`src/rtl/mipsfpga_ahb_tone_gen.sv`:
```
// mipsfpga_ahb_tone_gen: multi-channel square-wave buzzer with timed notes,
// sticky done flags and a single-cycle completion interrupt.
module mipsfpga_ahb_tone_gen #(
    parameter int NUM_CH     = 4,
    parameter int HP_W       = 20,
    parameter int DUR_W      = 16,
    parameter int CLK_PER_US = 50,
    localparam int CH_W      = (NUM_CH > 1) ? $clog2(NUM_CH) : 1
) (
    input  logic              clk,
    input  logic              resetn,
    input  logic              wr_en,
    input  logic [CH_W-1:0]   wr_ch,
    input  logic [1:0]        wr_addr,
    input  logic [31:0]       wr_data,
    output logic [NUM_CH-1:0] buzz_ch,
    output logic              buzz,
    output logic [NUM_CH-1:0] done,
    output logic              irq
);
    typedef enum logic [1:0] {IDLE, PLAY, DONE} state_t;
    localparam int PW = $clog2(CLK_PER_US);

    logic [PW-1:0]     r_presc;
    state_t            r_state [NUM_CH];
    logic [HP_W-1:0]   r_hp    [NUM_CH];
    logic [HP_W-1:0]   r_pcnt  [NUM_CH];
    logic [DUR_W-1:0]  r_dur   [NUM_CH];
    logic [DUR_W-1:0]  r_mscnt [NUM_CH];
    logic [9:0]        r_uscnt [NUM_CH];
    logic [NUM_CH-1:0] r_en, r_buzz_ch, r_done;
    logic              r_buzz, r_irq;
    logic              w_us_tick;
    logic [NUM_CH-1:0] w_sel, w_reload, w_clr, w_run, w_tog, w_ms_wrap, w_expire;

    assign w_us_tick = r_presc == PW'(CLK_PER_US - 1);
    assign buzz_ch   = r_buzz_ch;
    assign buzz      = r_buzz;
    assign done      = r_done;
    assign irq       = r_irq;

    // A reloading write masks the channel's tick/expiry for that cycle.
    always_comb begin
        for (int i = 0; i < NUM_CH; i++) begin
            w_sel[i]     = wr_en && wr_ch == CH_W'(i) && wr_addr != 2'd3;
            w_reload[i]  = w_sel[i] && (wr_addr != 2'd2 || wr_data[1]);
            w_clr[i]     = w_sel[i] && wr_addr == 2'd2 && wr_data[2];
            w_run[i]     = !w_reload[i] && r_state[i] == PLAY && r_en[i] && r_hp[i] != '0;
            w_tog[i]     = w_run[i] && w_us_tick && r_pcnt[i] == r_hp[i] - HP_W'(1);
            w_ms_wrap[i] = w_run[i] && w_us_tick && r_dur[i] != '0 && r_uscnt[i] == 10'd999;
            w_expire[i]  = w_ms_wrap[i] && r_mscnt[i] == r_dur[i] - DUR_W'(1);
        end
    end

    always_ff @(posedge clk) begin
        if (!resetn) begin
            r_presc   <= '0;
            r_en      <= '0;
            r_buzz_ch <= '0;
            r_done    <= '0;
            r_buzz    <= 1'b0;
            r_irq     <= 1'b0;
            for (int i = 0; i < NUM_CH; i++) begin
                r_state[i] <= IDLE;
                r_hp[i]    <= '0;
                r_dur[i]   <= '0;
                r_pcnt[i]  <= '0;
                r_uscnt[i] <= '0;
                r_mscnt[i] <= '0;
            end
        end else begin
            r_presc <= w_us_tick ? '0 : r_presc + PW'(1);
            r_buzz  <= |r_buzz_ch;
            r_irq   <= |w_expire;
            for (int i = 0; i < NUM_CH; i++) begin
                if (w_sel[i] && wr_addr == 2'd0) r_hp[i] <= wr_data[HP_W-1:0];
                if (w_sel[i] && wr_addr == 2'd1) r_dur[i] <= wr_data[DUR_W-1:0];
                if (w_sel[i] && wr_addr == 2'd2) r_en[i] <= wr_data[0];
                if (w_reload[i] || w_expire[i]) begin
                    r_state[i]   <= w_expire[i] ? DONE : IDLE;
                    r_done[i]    <= w_expire[i];
                    r_buzz_ch[i] <= 1'b0;
                    r_pcnt[i]    <= '0;
                    r_uscnt[i]   <= '0;
                    r_mscnt[i]   <= '0;
                end else begin
                    if (w_clr[i]) r_done[i] <= 1'b0;
                    case (r_state[i])
                        IDLE: begin
                            r_buzz_ch[i] <= 1'b0;
                            if (r_en[i] && r_hp[i] != '0) r_state[i] <= PLAY;
                        end
                        PLAY: begin
                            if (!w_run[i]) begin
                                r_state[i]   <= IDLE;
                                r_buzz_ch[i] <= 1'b0;
                                r_pcnt[i]    <= '0;
                                r_uscnt[i]   <= '0;
                                r_mscnt[i]   <= '0;
                            end else if (w_us_tick) begin
                                r_pcnt[i] <= w_tog[i] ? '0 : r_pcnt[i] + HP_W'(1);
                                if (w_tog[i]) r_buzz_ch[i] <= !r_buzz_ch[i];
                                if (r_dur[i] != '0) r_uscnt[i] <= w_ms_wrap[i] ? '0 : r_uscnt[i] + 10'd1;
                                if (w_ms_wrap[i]) r_mscnt[i] <= r_mscnt[i] + DUR_W'(1);
                            end
                        end
                        default: begin
                            r_buzz_ch[i] <= 1'b0;
                            if (!r_en[i]) r_state[i] <= IDLE;
                        end
                    endcase
                end
            end
        end
    end
endmodule

```
`config.mk`:
```
export PLATFORM = asap7
export DESIGN_NAME = mipsfpga_ahb_tone_gen
export DESIGN_NICKNAME = d
export VERILOG_FILES = /design/src/rtl/mipsfpga_ahb_tone_gen.sv
export SDC_FILE = /design/constraint.sdc
export NUM_CORES = 1
export LEC_CHECK = 0
export BUFFER_PORTS_ARGS = -buffer_cell BUFx2_ASAP7_75t_R
export CORE_ASPECT_RATIO = 0.6
export CORE_UTILIZATION = 35
export CORNER = TC
export DETAILED_ROUTE_END_ITERATION = 10
export PLACE_DENSITY = 0.52
export REMOVE_ABC_BUFFERS = 1
export SLEW_MARGIN = 20
export SYNTH_ARGS = -nofsm -noshare
export SYNTH_HDL_FRONTEND = slang
export SYNTH_SLANG_ARGS = --single-unit
```
`constraint.sdc`:
```
# times in ps, capacitances in fF
create_clock -name clk -period 761 [get_ports clk]
set_clock_uncertainty 15 [all_clocks]
set_input_delay 76.1 -clock clk [delete_from_list [all_inputs] [get_ports clk]]
set_output_delay 76.1 -clock clk [all_outputs]
set_load 2 [all_outputs]
```
* After elaboration in Yosys (flattened, before gate mapping)
Memories as Yosys holds them, arrays and structs flattened.
Index checks and enable logic that the tools add are counted.
** Operators by class
- Div/mod/pow operators :: 0
- Multiplexer cells :: 254
- Eq/ne operators :: 24
- Shift operators :: 0
- Multipliers :: 0
- Add/sub/neg operators :: 21
- Bitwise operators :: 69
- Magnitude comparators :: 0
- Reduce and logical (&&, ||, !) cells :: 110
** Operators with widths (count)
- $mux 20 :: 20
- $mux 16 :: 16
- $mux 1 :: 182
- $mux 10 :: 16
- $add 20x1->20 const B :: 4
- $eq 20x20->1 :: 4
- $reduce_bool 20->1 :: 4
- $sub 20x1->20 const B :: 4
- $add 16x1->16 const B :: 4
- $eq 16x16->1 :: 4
- $logic_and 1x1->1 :: 64
- $reduce_bool 16->1 :: 4
- $sub 16x1->16 const B :: 4
- $or 1x1->1 :: 60
- $add 10x1->10 const B :: 4
- $eq 10x10->1 const B :: 4
- $mux 2 :: 20
- $reduce_or 4->1 :: 6
- $eq 2x1->1 const B :: 6
- $logic_not 2->1 :: 6
- $reduce_or 2->1 :: 5
- $not 1->1 :: 9
- $logic_not 1->1 :: 8
- $reduce_and 2->1 :: 4
- 6 further kinds :: 16
** Word-level totals
- Word-level logic and storage cells :: 499
- Output and inout port bits :: 10
- Memories :: 6
- Register bits after elaboration :: 20
- ROM bits :: 0
- Latch bits :: 0
- RAM bits :: 336
- Input bits :: 39
** Memories
- r_hp :: words 4, bits a word 20, read ports 4, clocked after Yosys merged registers in 0, write ports 4, RTL line 26 : logic [HP_W-1:0] r_hp [NUM_CH];
- r_pcnt :: words 4, bits a word 20, read ports 4, clocked after Yosys merged registers in 0, write ports 4, RTL line 27 : logic [HP_W-1:0] r_pcnt [NUM_CH];
- r_dur :: words 4, bits a word 16, read ports 4, clocked after Yosys merged registers in 0, write ports 4, RTL line 28 : logic [DUR_W-1:0] r_dur [NUM_CH];
- r_mscnt :: words 4, bits a word 16, read ports 4, clocked after Yosys merged registers in 0, write ports 4, RTL line 29 : logic [DUR_W-1:0] r_mscnt [NUM_CH];
- r_uscnt :: words 4, bits a word 10, read ports 4, clocked after Yosys merged registers in 0, write ports 4, RTL line 30 : logic [9:0] r_uscnt [NUM_CH];
- r_state :: words 4, bits a word 2, read ports 4, clocked after Yosys merged registers in 0, write ports 4, RTL line 25 : state_t r_state [NUM_CH];

* Depth between registers and ports, before layout
Gate-level depths: netlist (run 1).
- Depth after elaboration :: 20
- Mapped depth :: 12
- Mapped depth without buffers :: 8

* Least setup slack after synthesis (run 1)
Ideal clock, no wire load.
- Path type :: register -> register
- Start point :: memory r_pcnt[3][1]
- End point :: memory r_pcnt[3][19]
- Setup time :: 20.2 ps
- Period minus slack after synthesis :: 454.4 ps
- Required time :: 725.8 ps
- Data arrival time :: 419.2 ps
- Cell stages (with the launch flop) :: 9
- Path slack :: 306.6 ps
- Path buffers :: 0
- Path through :: DFFHQNx1 > OR2x2 > OR4x1 > OR5x1 > OR5x1 > OR3x1 > OR5x1 > OAI21x1 > AND3x2
** RTL lines (RTL line)
- start, declared :: 27

==> metrics.txt, run 1 <==
Post-DRT Antenna Nets=0; hold depth=2; clock sinks=356; GPL Wtd Cong=0.571; Worst Hold Class=in -> reg; die area=0.00103 mm^2; most numerous cell in the Yosys netlist=DFFHQNx1; Worst Setup Start Kind=flip-flop; Total Wirelength=7.09 mm; launch point of the worst reg-to-reg path=r_dur[3][1]; Avg Inst Size Synth=0.125 um^2; nets@finish=approximately 2500; Die Ht=25.2 um; top_reg_cell synth=DFFHQNx1; Post-Syn Area=about 310 um^2; P&R area growth vs syn=3.22%; Iter 0 DRT Violations=554; largest net degree at the start of global routing=78; via count=around 22000; setup slack, reg-to-reg=184 ps; antenna fix cells=0; Ports=49; sequential element share of the synthesized area=~33%; first-pass GRT wire length=10.7 mm; Max Slew Vio Count=0; CTS tree=done; M4 Wirelength=583 um; vias in the first global route=19686; area leader, netlist=DFFHQNx1; Max FO, Critical Path=26; Setup-failing EPs final=0; Port Buffers=36; FMAX=1730 MHz; Skew-Pair Late Insertion Delay=94 ps; destination of the critical timing path=r_pcnt[3][19]; drt wl/cell=2.63 um; DP Cell Count=~2700; leakage=330 nW; worst-case reg-to-reg path depth=8; status=completed; # DRC=0; Mapped Cells=2517; H-tree lvl count=1; cells along the critical path=AND4x1, AND5x1, AOI21x1, AND4x1, AND5x1, AOI21x1, OA21x2, AND3x2; Tmin final=577 ps; Crit Path Class=reg -> reg; Netlist cell types=40; Synth top area share=33.0%; vias per cell=8.33; reg2reg end=r_pcnt[3][19]; crit path DAT=639 ps; Post-Layout Cell Count=2692; Clock Tree Buf Depth=3; CP Capture Type=flip-flop; wl on M2=3.52 mm; share of flip-flops with an asynchronous set or reset=0%; Root Driver=BUFx8; Final Cycle Share=between 70% and 80%; RSZ-0062 raised after global routing=false; Synth warnings=1; pwr dens=3530 mW/mm^2; Critical Path Max Stage Delay=between 90 and 100 ps; share of cells above drive strength 1=between 20% and 30%; Clock Pin Slew Worst Setup and Hold Paths=19 ps; synth top area cells=DFFHQNx1, AND3x1, XNOR2x2; Tightest Pin Transition=217 ps; Critical Path Source=r_dur[3][1]; Starting Density=35.5%; Synth top cells by count=DFFHQNx1, AND3x1, INVx1; Core Area=887 um^2; final hold vios=0; DIE WIDTH=40.7 um; FF+latch count, synth=356; M3 wire length=2.88 mm; Slew HR=between 30% and 40%; Pwr Total=0.00115 W; peak supply drop=0.00167 V; global-route usage over all layers=7.99%; # rows=85; DP HPWL=roughly 5.2 mm; worst hold start=wr_data[7]; setup_tns=0 ps; total grt overflow=0; Num CTS Buffers=20; Post-CTS Setup Bufs=0; Slowest-stage cell, CP=AND4x1; worst path required time=822 ps; max_cap viols=0; drt pass-1 iters=4
[power by group]
part	leakage, nW	switching (W)	internal [W]
logic	238	0.0000662	0.0000533
registers	78.0	0.00000747	0.000561
clock network	14.4	0.000203	0.000256
total	330	0.000276	0.000870
[placed cells by master, fill, tap and decap left out, types with 26 or more instances in the layout]
| master | count |
|---|---|
| OR3x1 | 152 |
| OR4x1 | 68 |
| NAND2x1 | 103 |
| DFFHQNx1 | 356 |
| XNOR2x2 | 143 |
| OA211x2 | 45 |
| NOR2x1 | 72 |
| AND5x1 | 39 |
| AND2x2 | 118 |
| AND3x1 | 298 |
| OR5x1 | 41 |
| INVx1 | 273 |
| XOR2x2 | 99 |
| AOI21x1 | 26 |
| OA21x2 | 37 |
| AO21x1 | 220 |
| AND4x1 | 93 |
| OR2x2 | 41 |
| OAI21x1 | 70 |
| BUFx2 | 43 |
[repair_timing]
item                                   4_1_cts  5_1_grt
hold buffers                                 5        0
endpoints found under the hold margin       18        0
gates resized for setup                      0        0
[routing by layer]
layer,vias to the layer above,share of wire [%],track usage (%)
M7,-,0,0
M6,0,0,0
M5,0,1.5,0.903
M4,66,8.2,1.85
M3,1020,41,13.5
M2,12631,50,22.9
M1,8712,-,-
[worst max-delay path, delay by kind of cell, from the launching register on]
kind             cells  cell delay, ps
AND/OR/NAND/NOR      5             278
AO/OA/AOI/OAI        3             176
flip-flops           1              75
[area by class of cell]
| cell class | instances | area, um^2 |
|---|---|---|
| Sequential cell | 356 | 104 |
| Tap cell | 213 | 6.21 |
| Timing Repair Buffer | 43 | 3.18 |
| Fill cell | 4132 | 562 |
| Clock buffer | 32 | 9.14 |
| Multi-Input combinational cell | 1773 | 191 |
| Inverter | 273 | 11.9 |
| Clock inverter | 2 | 0.146 |
[cells by family (layout without fill, tap and decap cells)]
group	after synthesis	count (layout)	synth area share (%)
and+or+nand+nor	1067	1067	32.1
AOI/OAI and AO/OA	461	461	15.9
buffers and inverters	388	350	6.51
DFF	356	356	33.0
xor gates and xnor gates	243	243	12.4
adders and majority gates	2	2	0.0834
[worst min path at each step]
stage                          endpoint
final                        r_hp[1][7]
after global routing        r_hp[0][17]
after CTS                   r_hp[1][19]
after floorplan           r_uscnt[0][1]
after global placement    r_uscnt[0][1]
after detailed placement  r_uscnt[0][1]
[state kept, by name (all words and copies together) (netlist names), 4 cells and up]
register	count
r_state	8
r_mscnt	64
r_dur	64
buzz_ch	4
r_pcnt	80
done	4
r_presc	6
r_hp	80
r_en	4
r_uscnt	40
[metrics by stage]
| stage | utilization (%) | setup slack [ps] | hold WS, ps | area (um^2) |
|---|---|---|---|---|
| floorplan | - | 279 | 40.6 | 306 |
| global placement | 35.5 | 206 | 42.2 | 315 |
| detailed placement | 35.5 | 199 | 43.0 | 315 |
| CTS | 36.6 | 198 | 6.71 | 325 |
| global route | 36.6 | 172 | 5.93 | 325 |
| finish | 36.6 | 184 | 12.1 | 325 |
Power figures use the tool's default switching activity.
==> run 2: changes to the inputs <==
==> constraint.sdc (replaced) <==
# times in ps, capacitances in fF
create_clock -name clk -period 600 [get_ports clk]
set_clock_uncertainty 15 [all_clocks]
set_input_delay 60 -clock clk [delete_from_list [all_inputs] [get_ports clk]]
set_output_delay 60 -clock clk [all_outputs]
set_load 2 [all_outputs]
==> run 2 against run 1 <==
First-iteration DRC count shrank 4.7%. Register-to-register slack lost 120 ps. Utilization grew 0.16 points. Critical endpoint is now r_pcnt[2][6]. Highest routed layer unchanged.
==> metrics.txt, run 2 (same netlist as run 1, synthesis figures left out) <==
status=completed (unchanged); M3 wire length=2.94 mm (was 2.88 mm); DIE WIDTH=40.7 um (unchanged); # rows=85 (unchanged); CP Capture Type=flip-flop (unchanged); Port Buffers=36 (unchanged); max_cap viols=0 (unchanged); top routing layer in use=M5 (unchanged); RSZ-0062 raised after global routing=false (unchanged); vias per cell=8.28 (was 8.33); Worst Hold Class=in -> reg (unchanged); M4 Wirelength=547 um (was 583 um); clock sinks=356 (unchanged); peak supply drop=0.00192 V (was 0.00167 V); setup_tns=0 ps (unchanged); Max Slew Vio Count=0 (unchanged); hold depth=4 (was 2); wl on M2=3.57 mm (was 3.52 mm); Crit Path Class=reg -> reg (unchanged); Post-CTS Setup Bufs=0 (unchanged); drt wl/cell=2.63 um (about the same); CTS tree=done (unchanged); die area=0.00103 mm^2 (unchanged); global-route usage over all layers=8.09% (was 7.99%); pwr dens=4310 mW/mm^2 (was 3530 mW/mm^2); P&R area growth vs syn=3.67% (was 3.22%); first-pass GRT wire length=10.8 mm (was 10.7 mm); crit path DAT=605 ps (was 639 ps); Skew-Pair Late Insertion Delay=100 ps (was 94 ps); final hold vios=0 (unchanged); Tightest Pin Transition=158 ps (was 217 ps); Total Wirelength=7.16 mm (was 7.09 mm); Setup-failing EPs final=0 (unchanged); Slew HR=50.7% (was 32.3%); nets@finish=2537 (was 2506); Die Ht=25.2 um (unchanged); Clock Tree Buf Depth=3 (unchanged); Core Area=887 um^2 (unchanged); Final Cycle Share=89.5% (was 75.9%); commonest non-fill, non-tap cells in the layout=DFFHQNx1, AND3x1, INVx1 (unchanged); biggest regs=r_hp (80), r_pcnt (80) (unchanged); via count=22534 (was 22429); commonest non-fill, non-tap cell in the layout=DFFHQNx1 (unchanged); H-tree lvl count=1 (unchanged); share of cells above drive strength 1=24.3% (was 23.3%); vias in the first global route=19500 (was 19686); Num CTS Buffers=20 (unchanged); total grt overflow=0 (unchanged); Clock Pin Slew Worst Setup and Hold Paths=23 ps (was 19 ps); drt pass-1 iters=6 (was 4); # DRC=0 (unchanged); leakage=331 nW (was 330 nW); Post-DRT Antenna Nets=0 (unchanged); antenna fix cells=0 (unchanged); hold_ws=5.92 ps (was 12.1 ps); Tmin final=537 ps (was 577 ps); worst path required time=668 ps (was 822 ps); Iter 0 DRT Violations=528 (was 554); largest net degree at the start of global routing=54 (was 78); Worst Setup Start Kind=flip-flop (unchanged); Root Driver=BUFx8 (unchanged); Ports=49 (unchanged); DP HPWL=5.38 mm (was 5.22 mm); Starting Density=35.5% (unchanged); worst-case reg-to-reg path depth=8 (unchanged); FMAX=1860 MHz (was 1730 MHz); FILL cells=4190 (was 4132); GPL Wtd Cong=0.573 (was 0.571); Max FO, Critical Path=20 (was 26)
## run 2: through the flow
stage / instances / area (um^2) / util (%) / worst slack (ps) / power (W)
floorplan: 2402 / 306 / - / 118 / 0.000862
global placement: 2665 / 316 / 35.7 / 84.0 / 0.000897
detailed placement: 2665 / 316 / 35.7 / 76.7 / 0.000899
CTS: 2723 / 326 / 36.8 / 68.9 / 0.00142
global route: 2723 / 326 / 36.8 / 42.4 / 0.00144
finish: 2723 / 326 / 36.8 / 62.8 / 0.00141
## run 2: layer usage
metal  vias to the layer above  track usage [%]
M1                        8774                -
M2                       12631             23.3
M3                        1059             13.8
M4                          70             1.70
M5                           0            0.829
M6                           0                0
M7                           -                0
## run 2: final cells by class
type                       instances  area, um^2  share of cell area [%]
multi-input combinational       1773         191                    58.4
sequential                       356         104                    31.8
inverter                         273        11.9                    3.66
clock buffer                      32        8.03                    2.46
tap                              213        6.21                    1.90
timing repair buffer              74        5.67                    1.74
clock inverter                     2       0.175                  0.0536
## run 2: where the power goes
group | internal, W | switching, W
clock | 0.000279 | 0.000253
sequential | 0.000711 | 0.00000955
combinational | 0.0000705 | 0.0000850
total | 0.00106 | 0.000347
## run 2: path summary, 6_finish.rpt
| kind | slack (ps) | start | endpoint |
|---|---|---|---|
| worst max register to register | 63 | r_dur[2][1] | r_pcnt[2][6] |
| worst min-delay path | 6 | wr_data[18] | r_hp[2][18] |
| worst max-delay path | 63 | r_dur[2][1] | r_pcnt[2][6] |
| worst min register to register | 43 | r_uscnt[0][1] | r_uscnt[0][1] |
## run 2: timing repair
action	4_1_cts	5_1_grt
hold buffers	24	0
gates resized for setup	0	0
endpoints found under the hold margin	82	0
## run 2: critical path, cell delays in order, from the launching register on
cell	delay (ps)
DFFHQNx1	80
AND5x2	76
AND5x1	56
XNOR2x2	41
OR5x1	47
OR4x1	53
NAND3x1	29
OAI21x1	50
OA211x2	69
==> run 3: changes to the inputs <==
--- a/config.mk
+++ b/config.mk
@@ -6,11 +6,10 @@
 export NUM_CORES = 1
 export LEC_CHECK = 0
 export BUFFER_PORTS_ARGS = -buffer_cell BUFx2_ASAP7_75t_R
-export CORE_ASPECT_RATIO = 0.6
-export CORE_UTILIZATION = 35
+export CORE_UTILIZATION = 61
 export CORNER = TC
 export DETAILED_ROUTE_END_ITERATION = 10
-export PLACE_DENSITY = 0.52
+export PLACE_DENSITY = 0.8
 export REMOVE_ABC_BUFFERS = 1
 export SLEW_MARGIN = 20
 export SYNTH_ARGS = -nofsm -noshare
==> run 3 against run 2 <==
Worst setup slack improved by 9.2 ps. Via count increased by 0.24%. Sequential cell count unchanged. Die area decreased by 41%. Routed wire length decreased by 11%. Largest power group unchanged. Combinational power decreased by 3%. Highest routed layer unchanged. Global-route usage increased by 4.1 points. Clock power increased by 5.6%.
==> metrics.txt, run 3 (same netlist as run 1, synthesis figures left out) <==
Skew-Pair Late Insertion Delay=96 ps (was 100 ps); Tmin final=528 ps (was 537 ps); # DRC=0 (unchanged); post-cts resize count=0 (unchanged); final hold vios=0 (unchanged); Crit Path Class=reg -> reg (unchanged); worst path required time=672 ps (was 668 ps); largest net degree at the start of global routing=98 (was 54); Setup-failing EPs final=0 (unchanged); Core Area=508 um^2 (was 887 um^2); CTS tree=done (unchanged); Total Wirelength=6.40 mm (was 7.16 mm); clock sinks=356 (unchanged); die area=611 um^2 (was 0.00103 mm^2); Root Driver=BUFx8 (unchanged); Max Slew Vio Count=0 (unchanged); register area=104 um^2 (unchanged); setup_tns=0 ps (unchanged); FMAX=1890 MHz (was 1860 MHz); multi-input logic area=191 um^2 (unchanged); status=completed (unchanged); first-pass GRT wire length=10.0 mm (was 10.8 mm); Iter 0 DRT Violations=725 (was 528); commonest non-fill, non-tap cells in the layout=DFFHQNx1, AND3x1, INVx1 (unchanged); Worst Hold Class=in -> reg (unchanged); Ports=49 (unchanged); share of cells above drive strength 1=24.2% (was 24.3%); crit path DAT=600 ps (was 605 ps); P&R area growth vs syn=3.39% (was 3.67%); Slew HR=44.2% (was 50.7%); Num CTS Buffers=21 (was 20); nets@finish=2531 (was 2537); drt pass-1 iters=4 (was 6); Max FO, Critical Path=20 (unchanged); Clock Tree Buf Depth=3 (unchanged); total grt overflow=0 (unchanged); Clock Pin Slew Worst Setup and Hold Paths=19 ps (was 23 ps); drt wl/cell=2.39 um (was 2.63 um); vias per cell=8.45 (was 8.28); peak supply drop=0.00282 V (was 0.00192 V); Starting Density=61.9% (was 35.5%); RSZ-0062 raised after global routing=false (unchanged); # rows=83 (was 85); Final Cycle Share=88.0% (was 89.5%); Die Ht=24.7 um (was 25.2 um); Port Buffers=36 (unchanged); Worst Setup Start Kind=flip-flop (unchanged); DIE WIDTH=24.7 um (was 40.7 um); global-route usage over all layers=12.2% (was 8.09%); CP Capture Type=flip-flop (unchanged); leakage=331 nW (about the same); H-tree lvl count=1 (unchanged); Tightest Pin Transition=179 ps (was 158 ps); max_cap viols=0 (unchanged); GPL Wtd Cong=0.611 (was 0.573); Post-DRT Antenna Nets=0 (unchanged); pwr dens=4400 mW/mm^2 (was 4310 mW/mm^2); via count=22587 (was 22534); commonest non-fill, non-tap cell in the layout=DFFHQNx1 (unchanged); biggest regs=r_hp (80), r_pcnt (80) (unchanged); FILL cells=2575 (was 4190); vias in the first global route=20482 (was 19500); DP HPWL=4.57 mm (was 5.38 mm); antenna fix cells=0 (unchanged); Pwr Total=0.00143 W (was 0.00141 W)
run 3: cell count changes in the layout (fill, tap and decap cells not counted):
cell | before | now
BUFx2 | 62 | 61
BUFx24 | 1 | 2
BUFx3 | 14 | 8
BUFx4f | 4 | 1
CKINVDCx5p33 | 0 | 1
INVx3 | 1 | 0
INVx6 | 0 | 4
INVx8 | 0 | 2
run 3: report_power, final:
part | switching, W | leakage, nW | internal, W
clock network | 0.000266 | 13.9 | 0.000295
logic | 0.0000813 | 240 | 0.0000699
registers | 0.00000951 | 78.0 | 0.000712
run 3: path summary, 6_finish.rpt:
check	endpoint	cells after the start	slack, ps	startpoint
max reg2reg	r_pcnt[2][6]	8	72	r_dur[2][1]
max	r_pcnt[2][6]	8	72	r_dur[2][1]
min reg2reg	r_uscnt[0][1]	1	44	r_uscnt[0][1]
min	r_hp[1][14]	2	3	wr_data[14]
run 3: routing by layer:
| metal | vias up | GRT usage (%) | part of all wire [%] | wire (um) |
|---|---|---|---|---|
| M1 | 8766 | - | - | - |
| M2 | 12361 | 28.9 | 36 | 2320 |
| M3 | 1355 | 26.2 | 51 | 3280 |
| M4 | 105 | 1.79 | 10 | 645 |
| M5 | 0 | 2.04 | 2.3 | 147 |
| M6 | 0 | 0 | 0 | 0 |
| M7 | - | 0 | 0 | 0 |
run 3: through the flow:
step	worst slack, ps	util, %	area [um^2]	hold slack [ps]	std cells
finish	71.9	64.0	325	2.70	2673
global route	61.3	64.0	325	0.204	2673
CTS	80.6	64.0	325	0.147	2669
detailed placement	83.2	61.9	315	43.8	2612
global placement	91.5	61.9	315	41.7	2612
floorplan	118	-	306	40.6	2402
run 3: repair_timing:
action / in CTS / in global routing
hold buffers: 19 / 4
endpoints found under the setup margin: 0 / 0
setup buffers: 0 / 0
endpoints found under the hold margin: 80 / 6
run 3: critical path: stages (launching register included):
cell and delay [ps]:
DFFHQNx1 81, AND5x2 76, AND5x1 56, XNOR2x2 41
OR5x1 47, OR4x1 52, NAND3x1 28, OAI21x1 48
OA211x2 66
run 3: cell type report:
type                       instances  share of cell area [%]
clock buffer                      30                    2.50
clock inverter                     8                   0.363
inverter                         273                    3.67
multi-input combinational       1773                    58.5
sequential                       356                    31.9
tap                              166                    1.49
timing repair buffer              67                    1.56
